===== src/rtl/aes_pkg.sv =====
// rtl/aes_pkg.sv - shared Rijndael datapath constants, types and helpers
package aes_pkg;

    localparam int BYTE_W = 8;

    typedef enum logic {
        SR_FWD = 1'b0,
        SR_INV = 1'b1
    } sr_mode_e;

    // Row rotation amount; the 256-bit block skips offset 2 for rows 2 and 3.
    function automatic int shift_offset(input int nb, input int r);
        if (nb == 8 && r >= 2) begin
            return r + 1;
        end
        return r;
    endfunction

endpackage


===== src/rtl/rijndael_row_perm.sv =====
// rtl/rijndael_row_perm.sv - combinational ShiftRows/InvShiftRows byte permutation
module rijndael_row_perm
    import aes_pkg::*;
#(
    parameter int NB = 4
) (
    input  logic [32*NB-1:0] in_data,
    input  sr_mode_e         inv,
    output logic [32*NB-1:0] out_data
);

    localparam int DW = 32*NB;

    // Byte k = 4c + r sits at the MSB end, so every index is counted down from DW-1.
    for (genvar r = 0; r < 4; r++) begin : g_row
        for (genvar c = 0; c < NB; c++) begin : g_col
            localparam int S    = shift_offset(NB, r);
            localparam int FC   = (c + S) % NB;
            localparam int IC   = (c - S + NB) % NB;
            localparam int DST  = DW - 1 - BYTE_W*(4*c + r);
            localparam int FSRC = DW - 1 - BYTE_W*(4*FC + r);
            localparam int ISRC = DW - 1 - BYTE_W*(4*IC + r);

            assign out_data[DST -: BYTE_W] = (inv == SR_INV) ? in_data[ISRC -: BYTE_W]
                                                             : in_data[FSRC -: BYTE_W];
        end
    end

endmodule


===== src/rtl/shift_rows_pipe.sv =====
// rtl/shift_rows_pipe.sv - registered ShiftRows stage with a 2-entry elastic buffer
module shift_rows_pipe
    import aes_pkg::*;
#(
    parameter int NB    = 4,
    parameter int TAG_W = 4
) (
    input  logic                clk,
    input  logic                rst_n,
    input  logic                in_valid,
    output logic                in_ready,
    input  logic                in_inv,
    input  logic [32*NB-1:0]    in_data,
    input  logic [TAG_W-1:0]    in_tag,
    output logic                out_valid,
    input  logic                out_ready,
    output logic [32*NB-1:0]    out_data,
    output logic [TAG_W-1:0]    out_tag
);

    localparam int DW = 32*NB;

    if (!(NB == 4 || NB == 6 || NB == 8)) begin : g_bad_nb
        $error("shift_rows_pipe: NB must be 4, 6 or 8");
    end

    logic [DW-1:0]    perm_data;
    logic [DW-1:0]    buf_data [2];
    logic [TAG_W-1:0] buf_tag  [2];
    logic             wr_ptr;
    logic             rd_ptr;
    logic [1:0]       count;
    logic             push;
    logic             pop;

    rijndael_row_perm #(.NB(NB)) u_perm (
        .in_data  (in_data),
        .inv      (sr_mode_e'(in_inv)),
        .out_data (perm_data)
    );

    // Handshake flags decode registered state only, so ready never depends on valid.
    assign in_ready  = (count != 2'd2);
    assign out_valid = (count != 2'd0);
    assign push      = in_valid & in_ready;
    assign pop       = out_valid & out_ready;

    assign out_data  = buf_data[rd_ptr];
    assign out_tag   = buf_tag[rd_ptr];

    always_ff @(posedge clk or negedge rst_n) begin
        if (!rst_n) begin
            count       <= 2'd0;
            wr_ptr      <= 1'b0;
            rd_ptr      <= 1'b0;
            buf_data[0] <= '0;
            buf_data[1] <= '0;
            buf_tag[0]  <= '0;
            buf_tag[1]  <= '0;
        end else begin
            if (push) begin
                buf_data[wr_ptr] <= perm_data;
                buf_tag[wr_ptr]  <= in_tag;
                wr_ptr           <= ~wr_ptr;
            end
            if (pop) begin
                rd_ptr <= ~rd_ptr;
            end
            case ({push, pop})
                2'b10:   count <= count + 2'd1;
                2'b01:   count <= count - 2'd1;
                default: count <= count;
            endcase
        end
    end

endmodule


===== config.mk =====
export PLATFORM = ihp-sg13g2
export DESIGN_NAME = shift_rows_pipe
export DESIGN_NICKNAME = d
export VERILOG_FILES = /design/src/rtl/aes_pkg.sv /design/src/rtl/rijndael_row_perm.sv /design/src/rtl/shift_rows_pipe.sv
export SDC_FILE = /design/constraint.sdc
export NUM_CORES = 1
export LEC_CHECK = 0
export ABC_AREA = 1
export CAP_MARGIN = 20
export CORE_MARGIN = 20
export CORE_UTILIZATION = 40
export CTS_CLUSTER_SIZE = 6
export DETAILED_ROUTE_END_ITERATION = 10
export DONT_BUFFER_PORTS = 1
export GPL_TIMING_DRIVEN = 0
export HOLD_SLACK_MARGIN = 0.08
export PLACE_DENSITY = 0.67
export SKIP_LAST_GASP = 1
export SYNTH_ARGS = -nofsm -noshare
export SYNTH_HDL_FRONTEND = slang
export SYNTH_SLANG_ARGS = --single-unit

===== constraint.sdc =====
create_clock -name clk -period 0.98 [get_ports clk]
set_clock_uncertainty 0.2 [all_clocks]
set_input_delay 0.196 -clock clk [delete_from_list [all_inputs] [get_ports clk]]
set_output_delay 0.196 -clock clk [all_outputs]
set_load 0.02 [all_outputs]

Yosys cells after proc, flatten, opt, wreduce, memory -nomap -nowiden
Cells that the tools add are included.
Widths: inputs -> output; s select.
{"block": "totals", "register_bits": 268, "inputBits": 137, "out_inout_bits": 134, "wordCells": 45}
{"block": "op_classes", "addsub": 2, "order_cmp": 3, "eq_ne": 3, "n_mux": 21, "bitwise_logic": 6, "n_reduce_logical": 3}
{"cell": "$mux 128", "count": 4}
{"cell": "$bwmux 256", "count": 1}
{"cell": "$demux 128 s1", "count": 1}
{"cell": "$mux 8", "count": 8}
{"cell": "$mux 4", "count": 4}
{"cell": "$bwmux 8", "count": 1}
{"cell": "$demux 4 s1", "count": 1}
{"cell": "$ge 2x2->1 const B", "count": 2}
{"cell": "$not 1->2", "count": 2}
{"cell": "$pmux 2 s2", "count": 1}
{"cell": "$reduce_bool 2->1", "count": 2}
{"cell": "$add 2x1->2 const B", "count": 1}
{"cell": "$and 1x1->1", "count": 2}
{"cell": "$eq 2x1->1 const B", "count": 1}
{"cell": "$eq 2x2->1 const B", "count": 1}
{"cell": "$lt 2x1->1 const B", "count": 1}
{"cell": "$ne 2x2->1 const B", "count": 1}
{"cell": "$not 1->1", "count": 2}
{"cell": "$sub 2x1->2 const B", "count": 1}
{"cell": "$logic_and 1x1->1", "count": 1}

Depth between registers and ports, before layout
Gate-level depths: netlist of the first run.
{"block": "depth", "word_depth": 6, "ltp_mapped": 9, "mapped_depth_nobuf": 5}

Cells and area by module
Synthesis of the first run repeated with hierarchy kept, for this count alone.
{"block": "hier_totals", "hier_cells": 1615, "area_unflattened_um2": 26227.2}
{"module": "shift_rows_pipe", "n_inst": 1, "cells_per_inst": 1345, "area_each_um2": 24029.9, "seq_area_each_um2": 13129.0}
{"module": "rijndael_row_perm", "n_inst": 1, "cells_per_inst": 270, "area_each_um2": 2197.2, "seq_area_each_um2": 0.0}

Worst setup path after synthesis of the first run
No wires, ideal clock.
{"block": "synth_timing", "path_kind": "register -> output", "from": "register rd_ptr", "to": "output out_data[100]", "arrival_ns": 0.736, "required_ns": 0.584, "setup_slack_ns": -0.152, "stages_incl_launch_ff": 5, "n_path_buf": 3, "cell_sequence": "dfrbpq_1 -> buf_2 -> buf_4 -> buf_2 -> mux2_1"}
{"block": "synth_via", "elab_chain_len": 4}
{"item": "start: declaration", "line": "shift_rows_pipe.sv:31", "rtl": "logic rd_ptr;"}
{"item": "start signal: assignment", "line": "shift_rows_pipe.sv:67", "rtl": "rd_ptr <= ~rd_ptr;"}
{"item": "$not 1->2 (not written as such)", "line": "shift_rows_pipe.sv:48", "rtl": "assign out_data = buf_data[rd_ptr];"}
{"item": "$mux 128 (not written as such) (3 in series)", "line": "shift_rows_pipe.sv:48"}
{"item": "end: declaration", "line": "shift_rows_pipe.sv:17", "rtl": "output logic [32*NB-1:0] out_data,"}
Every way passes these cells. The select of a mux whose other input is x is not followed.

Final worst setup path of the first run
{"block": "layout_timing", "from": "register rd_ptr", "to": "output out_data[34]"}
Same word-level chain as after synthesis.

==> flow_summary.ini, run 1 <==
[grt]
first_global_vias = 13200
grt_overflow_total = 0
grt_max_degree = 260
grt_pass1_wl_mm = 111
globalRouteTotalUtil_pct = 11.6
antenna_found_initial = 0

[layout]
stdcell_area_um2 = 39600
drive_gt1_share_pct = 45.4
final_cells = 1964
area_growth_pct = 57.1
nets = 2095
diodes = 0

[timing]
hold_violations = 97
finalCriticalPeriod_ns = 1.53
period_share_pct = 156
max_freq_mhz = 652
setup_ws_ns = -0.553
worst_slew_pin_slew_ns = 0.613
fanout_violations = 0
rsz0062_at_grt = true
slew_viol_final = 0
setup_violations = 401
slew_headroom_pct = 75.5
whs_ns = -0.143

[pwr]
swShare_pct = 29.7
power.share.sequential_pct = 36.4
p_int_mw = 46.6
p_leak_nw = 1900
power.density_nw_per_um2 = 1670
clkPwrFrac_pct = 17.5
finalPower_mw = 66.2
p_comb_share_pct = 46.1
p_sw_mw = 19.6
ir_worst_vdd_uv = 27300

[drt]
final_antenna_net_count = 0
wl_mm = 81.9
drtIter0Drc = 1277
vias_per_cell = 6.85
first_pass_iters = 5
drc = 0
vias = 13500
wl_per_cell_um = 41.7

[synth]
synthesis.area_um2 = 25200
synth_cell_types = 18
synth.top_cell.area_share_pct = 52.1
synthTopCellsByArea = dfrbpq_1 (52%), nand2_1 (21%), mux2_1 (9.5%), nand4_1 (5.9%), nand3_1 (4.7%)
yosysSeqAreaShare_pct = 52.1
synth-seq-cells = 268
yosysMostFrequentCell = nand2_1
synth_warnings = 1
yosysTopAreaCell = dfrbpq_1
ys.flop_type = dfrbpq_1
ys_top_cells_by_count = nand2_1 (724), dfrbpq_1 (268), nand4_1 (136)
synth_nets = 1676
synthCells = 1539
syn_avg_cell_area_um2 = 16.4

[floorplan]
io_pins = 271
tap_cells = 0
dieArea_um2 = 84700
initial_utilization_pct = 40.9
fp.dieW_um = 291
core_area_um2 = 61600
fp.dieH_um = 291
row_count = 65

[run_status]
violations = negative hold slack, negative setup slack
status = finished, violations left

[cts]
htree_levels = 3
cts_made_buffers = 54
cts-root-buf = buf_8
tritoncts = built
cts_max_path_buffers = 3
clock-sinks = 268
clock_latency_ns = 0.32
clk_pin_slew_worst_paths_ns = 0.03

[setup_path]
cp-start-kind = flop
arrival_ns = 1.14
cp-end-kind = output pin
crit_type = reg -> out
path_max_fanout = 8
r2r_slack_ns = -0.46
timing.critical_path.buf_inv = 4
cp_slowest_cell = mux2_2
cp.required_ns = 0.58
crit_top_cell = buf_16
critPathTopFamily = buffers and inverters
crit_chain = buf_1, buf_8, buf_16, buf_16, mux2_2
cp_slowest_stage_delay_ns = 0.24

[place]
numPortBuffers = 0
dp_hpwl_mm = 54.0
placed_cells = 1667
post_dp_cell_area_um2 = 27100
place_congestion = 0.569

[min_path]
min_path_type = in -> async

[job]
maxCapViolCount = 0
==> sequential cells by signal (all words and copies together), names as in the netlist <==
signal / cells
buf_tag: 8
rd_ptr: 1
buf_data: 256
wr_ptr: 1
count: 2
==> through the flow <==
step                util (%)  setup TNS, ns  worst slack (ns)
floorplan                  -         -14.56           -0.0530
global placement        42.5        -113.76            -0.321
detailed placement      44.0        -329.03             -1.20
CTS                     60.5        -166.34            -0.614
global route            64.3        -185.00            -0.662
finish                  64.3        -157.83            -0.553
==> final cells by class <==
cell class / count / area [um2]
plain buffers: 120 / 3040
clock inverters: 1 / 7.26
clock buffers: 61 / 2420
inverters: 6 / 85.3
flip-flops and latches: 268 / 13100
repair buffers: 377 / 8770
fillers: 2590 / 22000
multi-input cells: 1131 / 12100
==> power groups by stage <==
stage	sequential [mW]	combinational [mW]	clock, mW
2_1_floorplan	23.1	13.2	0
3_3_place_gp	23.4	17.1	0
3_5_place_dp	23.5	18.5	0
4_1_cts	23.7	26.7	11.5
5_1_grt	24.4	32.1	11.9
6_report	24.1	30.5	11.6
==> cell usage in the layout (no fill, tap or decap), types with 2 or more instances in the layout <==
cell type,n
mux2_2,132
nand2_1,314
xnor2_1,3
inv_1,2
nand3_1,131
nand4_1,136
inv_4,2
buf_4,12
buf_16,192
dfrbpq_2,4
dfrbpq_1,264
nand2_2,411
dlygate4sd3_1,140
buf_2,48
buf_8,87
buf_1,79
==> final timing paths <==
kind	depth (start not counted)	startpoint	to
setup / recovery	5	rd_ptr	out_data[34]
hold / removal	0	rst_n	buf_data[66]
setup reg to reg	7	wr_ptr	buf_data[248]
hold reg to reg	2	buf_data[24]	buf_data[24]
max in group asynchronous	2	rst_n	buf_data[55]
min in group clk	2	buf_data[24]	buf_data[24]
==> routing by layer <==
metal	wire length (um)	up-vias	track usage [%]
Metal4	5990	12	1.51
Metal2	41500	6554	28.5
Metal1	-	6213	-
Metal5	74	-	0
Metal3	34300	684	17.9
==> cells by family after synthesis <==
group | Yosys count | share of synthesized area [%]
muxes | 132 | 9.50
AOI/OAI and AO/OA | 3 | 0.130
DFF | 268 | 52.1
buffers and inverters | 140 | 6.61
and+or+nand+nor | 993 | 31.5
xor gates and xnor gates | 3 | 0.173
==> repair_timing <==
item | CTS | global route
endpoints found under the setup margin | 401 | 537
gates resized for setup | 609 | 402
hold buffers | 140 | 1
endpoints found under the hold margin | 277 | 7
pin swaps | 28 | 65
setup buffers | 72 | 48
cloned | 0 | 0
No activity file was read; power rests on OpenSTA's default activity.
==> run 2: changes to the inputs <==
PLACE_DENSITY = 0.65   (was 0.67)
clock period = 1.7 ns   (was 0.98 ns; I/O delays follow)
==> run 2 against run 1 <==
Effect of this change:
- the run ends with negative hold slack unresolved
- worst setup slack improved by 0.56 ns
- non-clock buffer count is 87 lower
- first-iteration DRC count down 27%
- flip-flop and latch count did not move
- register-to-register slack improved by 0.54 ns
- global-route usage shrank 0.81 points
- total power shrank 53%
- largest power group is now sequential cells
==> flow_summary.ini, run 2 (synthesis results as in run 1) <==
[run_status]
status = finished, violations left
violations = negative hold slack

[drt]
vias = 12600
drc = 0
wl_metal3_mm = 32.4
wl_metal4_mm = 3.60
drtIter0Drc = 928
first_pass_iters = 5
vias_per_cell = 6.71
wl_mm = 71.8
wl_metal2_mm = 35.8
wl_per_cell_um = 38.3
final_antenna_net_count = 0

[grt]
globalRouteTotalUtil_pct = 10.8
grt_overflow_total = 0
first_global_vias = 12600
antenna_found_initial = 1
grt_max_degree = 269
grt_pass1_wl_mm = 103

[timing]
fin_tns_setup_ns = 0
fanout_violations = 0
rsz0062_at_grt = true
setup_violations = 0
slew_headroom_pct = 78.3
setup_ws_ns = 0.00819
finalCriticalPeriod_ns = 1.69
worst_slew_pin_slew_ns = 0.543
period_share_pct = 99.5
hold_violations = 7
slew_viol_final = 0
max_freq_mhz = 591
whs_ns = -0.0321

[floorplan]
row_count = 65
fp.dieW_um = 291
initial_utilization_pct = 40.9
dieArea_um2 = 84700
fp.dieH_um = 291
tap_cells = 0
core_area_um2 = 61600
io_pins = 271

[cts]
cts_max_path_buffers = 3
clock-sinks = 268
cts-root-buf = buf_8
clock_latency_ns = 0.32
tritoncts = built
clk_pin_slew_worst_paths_ns = 0.02
cts_made_buffers = 54
htree_levels = 3

[layout]
regMostFlops = buf_data
drive_gt1_share_pct = 15.5
layout_commonest_cell = nand2_1
seq_area_um2 = 13100
reg_top3 = buf_data (256), buf_tag (8), count (2)
area_growth_pct = 26.3
nets = 2008
nFillCells = 3332
largest_reg_flops = 256
mostFrequentLayoutCells = nand2_1 (724), dfrbpq_1 (267), dlygate4sd3_1 (140)
multiInputGateArea_um2 = 10600

[setup_path]
crit_top_cell = nand2_1
arrival_ns = 1.69
path_max_fanout = 8
cp-end-kind = flop
cp-start-kind = input port
cp_slowest_cell = dlygate4sd3_1
cp_slowest_stage_delay_ns = 0.39
crit_chain = buf_2, inv_4, buf_1, buf_2, buf_1, nand2_1, nand2_1, dlygate4sd3_1, nand3_1, nand2_1
crit_type = in -> reg
cp.required_ns = 1.70

[place]
pre_cts_ws_ns = -0.463
dp_hpwl_mm = 54.0
place_congestion = 0.579
numPortBuffers = 0

[min_path]
min_path_type = in -> async

[job]
maxCapViolCount = 0

[pwr]
finalPower_mw = 31.1
p_leak_nw = 2120
power.density_nw_per_um2 = 977
ir_worst_vdd_uv = 13500
==> run 2: cell types whose count changed in the layout (fill, tap and decap cells not counted), moves of 2 or more <==
cell	before	now
antennanp	0	2
buf_1	79	130
buf_16	192	65
buf_2	48	72
buf_4	12	18
buf_8	87	42
dfrbpq_1	264	267
dfrbpq_2	4	1
mux2_1	0	46
mux2_2	132	86
nand2_1	314	724
nand2_2	411	1
==> run 2: through the flow <==
step           cells  utilization [%]  cell area (um2)
4_1_cts         1869             51.5            31700
2_1_floorplan   1539                -            25200
3_3_place_gp    1539             40.9            25200
5_1_grt         1875             51.7            31800
6_report        1875             51.7            31800
3_5_place_dp    1667             42.5            26100
==> run 2: repair_timing <==
action | CTS | global route
hold buffers | 140 | 0
setup buffers | 4 | 4
gates resized for setup | 146 | 39
hold endpoints to repair | 215 | 0
endpoints found under the setup margin | 253 | 262
==> run 2: path summary, 6_finish.rpt <==
check                                    from       endpoint  slack (ns)  cells past startpoint
worst max register to register       count[0]   buf_data[88]        0.08                      9
worst min-delay path                    rst_n  buf_data[114]       -0.03                      0
max in group asynchronous               rst_n   buf_data[59]        0.94                      0
min in group clk                 in_data[114]   buf_data[18]        0.08                      4
worst max-delay path                   in_inv  buf_data[196]       0.008                     10
worst min register to register  buf_data[236]  buf_data[236]        0.08                      2
==> run 2: cell type report <==
class,count,area share (%)
Buffer,134,6.03
Multi-Input combinational cell,1131,33.2
Clock inverter,1,0.0228
Inverter,6,0.142
Sequential cell,268,41.2
Clock buffer,57,7.50
Timing Repair Buffer,276,11.9
Antenna cell,2,0.0342
==> run 2: metal layers <==
| layer | track usage [%] | share of wire [%] | up-vias |
|---|---|---|---|
| Metal1 | - | - | 6005 |
| Metal2 | 26.8 | 50 | 6112 |
| Metal3 | 17.0 | 45 | 445 |
| Metal4 | 0.582 | 5.0 | 10 |
| Metal5 | 0 | 0.028 | - |
==> run 2: report_power, final <==
part           internal, mW  switching [mW]
Sequential             12.6           0.928
Clock                  4.46            2.12
Combinational          4.83            6.19
Total                  21.9            9.24
==> run 2: critical path: cells and delay by family <==
family	cells	cell delay, ns
buffers and inverters	6	1.05
AND/OR/NAND/NOR	4	0.30
==> run 3: changes to the inputs <==
RECOVER_POWER = 50   (was not set)
==> run 3 against run 2 <==
Effect of this change:
- the flow still finishes with violations (negative hold slack)
- first-iteration DRC count down 7.5%
- non-clock buffer count unchanged
- worst setup slack better by 0.0013 ns
- routed wire length down 0.16%
- design area down 0.14%
- register-to-register slack worse by 0.04 ns
- die area unchanged
- sequential share of layout area up 0.056 points
- highest routed layer unchanged
==> flow_summary.ini, run 3 (synthesis results as in run 1) <==
[job]
maxCapViolCount = 0

[floorplan]
fp.dieW_um = 291
io_pins = 271
initial_utilization_pct = 40.9
row_count = 65
core_area_um2 = 61600
dieArea_um2 = 84700
tap_cells = 0
fp.dieH_um = 291

[place]
placed_cells = 1667
numPortBuffers = 0
dp_hpwl_mm = 54.0
place_congestion = 0.579

[setup_path]
timing.critical_path.buf_inv = 5
cp_slowest_cell = mux2_2
path_max_fanout = 8
arrival_ns = 1.15
crit_chain = buf_8, buf_16, buf_16, buf_16, buf_16, mux2_2
cp.depth = 6
cp-start-kind = flop
cp.required_ns = 1.16
cp-end-kind = output pin
crit_top_cell = buf_16
reg2reg_depth = 11
crit_type = reg -> out
critPathTopFamily = buffers and inverters
cp_slowest_stage_delay_ns = 0.23

[drt]
wl_mm = 71.7
final_antenna_net_count = 0
wl_per_cell_um = 38.2
drc = 0
vias_per_cell = 6.73
first_pass_iters = 5
vias = 12600
drtIter0Drc = 858

[layout]
mostFrequentLayoutCells = nand2_1 (725), dfrbpq_1 (267), dlygate4sd3_1 (140)
area_growth_pct = 26.2
final_cells = 1875
drive_gt1_share_pct = 15.1
layout_commonest_cell = nand2_1
reg_top3 = buf_data (256), buf_tag (8), count (2)
nets = 2008
final_util_pct = 51.7
largest_reg_flops = 256
regMostFlops = buf_data
nFillCells = 3339

[grt]
globalRouteTotalUtil_pct = 10.8
grt_max_degree = 269
first_global_vias = 12600
antenna_found_initial = 1
grt_pass1_wl_mm = 103
grt_overflow_total = 0

[pwr]
swShare_pct = 29.7
ir_worst_vdd_uv = 13500
p_int_mw = 21.8
p_comb_share_pct = 35.4
p_leak_nw = 2130
power.density_nw_per_um2 = 977
finalPower_mw = 31.1
power.share.sequential_pct = 43.4
clkPwrFrac_pct = 21.2
p_sw_mw = 9.24

[timing]
setup_violations = 0
finalCriticalPeriod_ns = 1.69
whs_ns = -0.0309
hold_violations = 7
slew_headroom_pct = 78.9
max_freq_mhz = 592
slew_viol_final = 0
fanout_violations = 0
period_share_pct = 99.4
worst_slew_pin_slew_ns = 0.529
rsz0062_at_grt = true

[min_path]
min_path_type = in -> async

[run_status]
status = finished, violations left
violations = negative hold slack

[cts]
clock-sinks = 268
htree_levels = 3
clock_latency_ns = 0.32
cts_made_buffers = 54
tritoncts = built
clk_pin_slew_worst_paths_ns = 0.02
cts_max_path_buffers = 3
cts-root-buf = buf_8
[run 3: per-stage QoR]
step | instance area [um2] | setup TNS (ns) | setup WS, ns
after floorplan | 25200 | 0 | 0.424
after global placement | 25200 | 0 | 0.170
after detailed placement | 26100 | -54.31 | -0.463
after CTS | 31700 | -1.20 | -0.0475
after global routing | 31800 | -5.05 | -0.0853
final | 31800 | 0 | 0.00952
[run 3: worst paths after layout]
| check | slack (ns) | from | end |
|---|---|---|---|
| hold / removal | -0.03 | rst_n | buf_data[114] |
| setup / recovery | 0.01 | rd_ptr | out_data[80] |
| setup reg to reg | 0.04 | count[0] | buf_data[185] |
| hold reg to reg | 0.08 | buf_tag[6] | buf_tag[6] |
| max in group asynchronous | 0.94 | rst_n | buf_data[189] |
| min in group clk | 0.08 | in_data[114] | buf_data[18] |
[run 3: timing repair]
action | CTS | global route
pin swaps | 0 | 0
endpoints found under the setup margin | 253 | 262
hold endpoints to repair | 215 | 0
setup buffers | 4 | 4
resized for setup | 146 | 39
hold buffers | 140 | 0
[run 3: power by group through the flow]
| stage | Combinational, mW | Sequential [mW] | Clock (mW) |
|---|---|---|---|
| 2_1_floorplan | 6.63 | 13.3 | 0 |
| 3_3_place_gp | 8.94 | 13.4 | 0 |
| 3_5_place_dp | 9.57 | 13.5 | 0 |
| 4_1_cts | 10.9 | 13.5 | 6.57 |
| 5_1_grt | 11.9 | 13.7 | 6.82 |
| 6_report | 11.0 | 13.5 | 6.59 |
[run 3: final cells by class]
class | count | area, um2 | area share (%)
repair buffers | 276 | 3770 | 11.9
clock buffers | 57 | 2390 | 7.51
diodes | 2 | 10.9 | 0.0342
clock inverters | 1 | 7.26 | 0.0228
flip-flops and latches | 268 | 13100 | 41.3
inverters | 6 | 43.5 | 0.137
multi-input cells | 1131 | 10600 | 33.2
plain buffers | 134 | 1880 | 5.92
[run 3: layer usage]
| metal | wire length [um] | global-route usage, % | vias up |
|---|---|---|---|
| Metal3 | 32400 | 17.0 | 481 |
| Metal2 | 35300 | 26.8 | 6134 |
| Metal5 | 15 | 0 | - |
| Metal1 | - | - | 6001 |
| Metal4 | 4020 | 0.582 | 3 |
[run 3: worst register-to-register path, stage by stage, from the launching register on]
cell and delay [ns]:
dfrbpq_1 0.18, inv_1 0.08, nand2_1 0.09, buf_8 0.10, nand3_1 0.04, buf_4 0.14, buf_8 0.10, buf_4 0.16
buf_1 0.13, buf_1 0.19, nand2_1 0.10, nand2_1 0.04
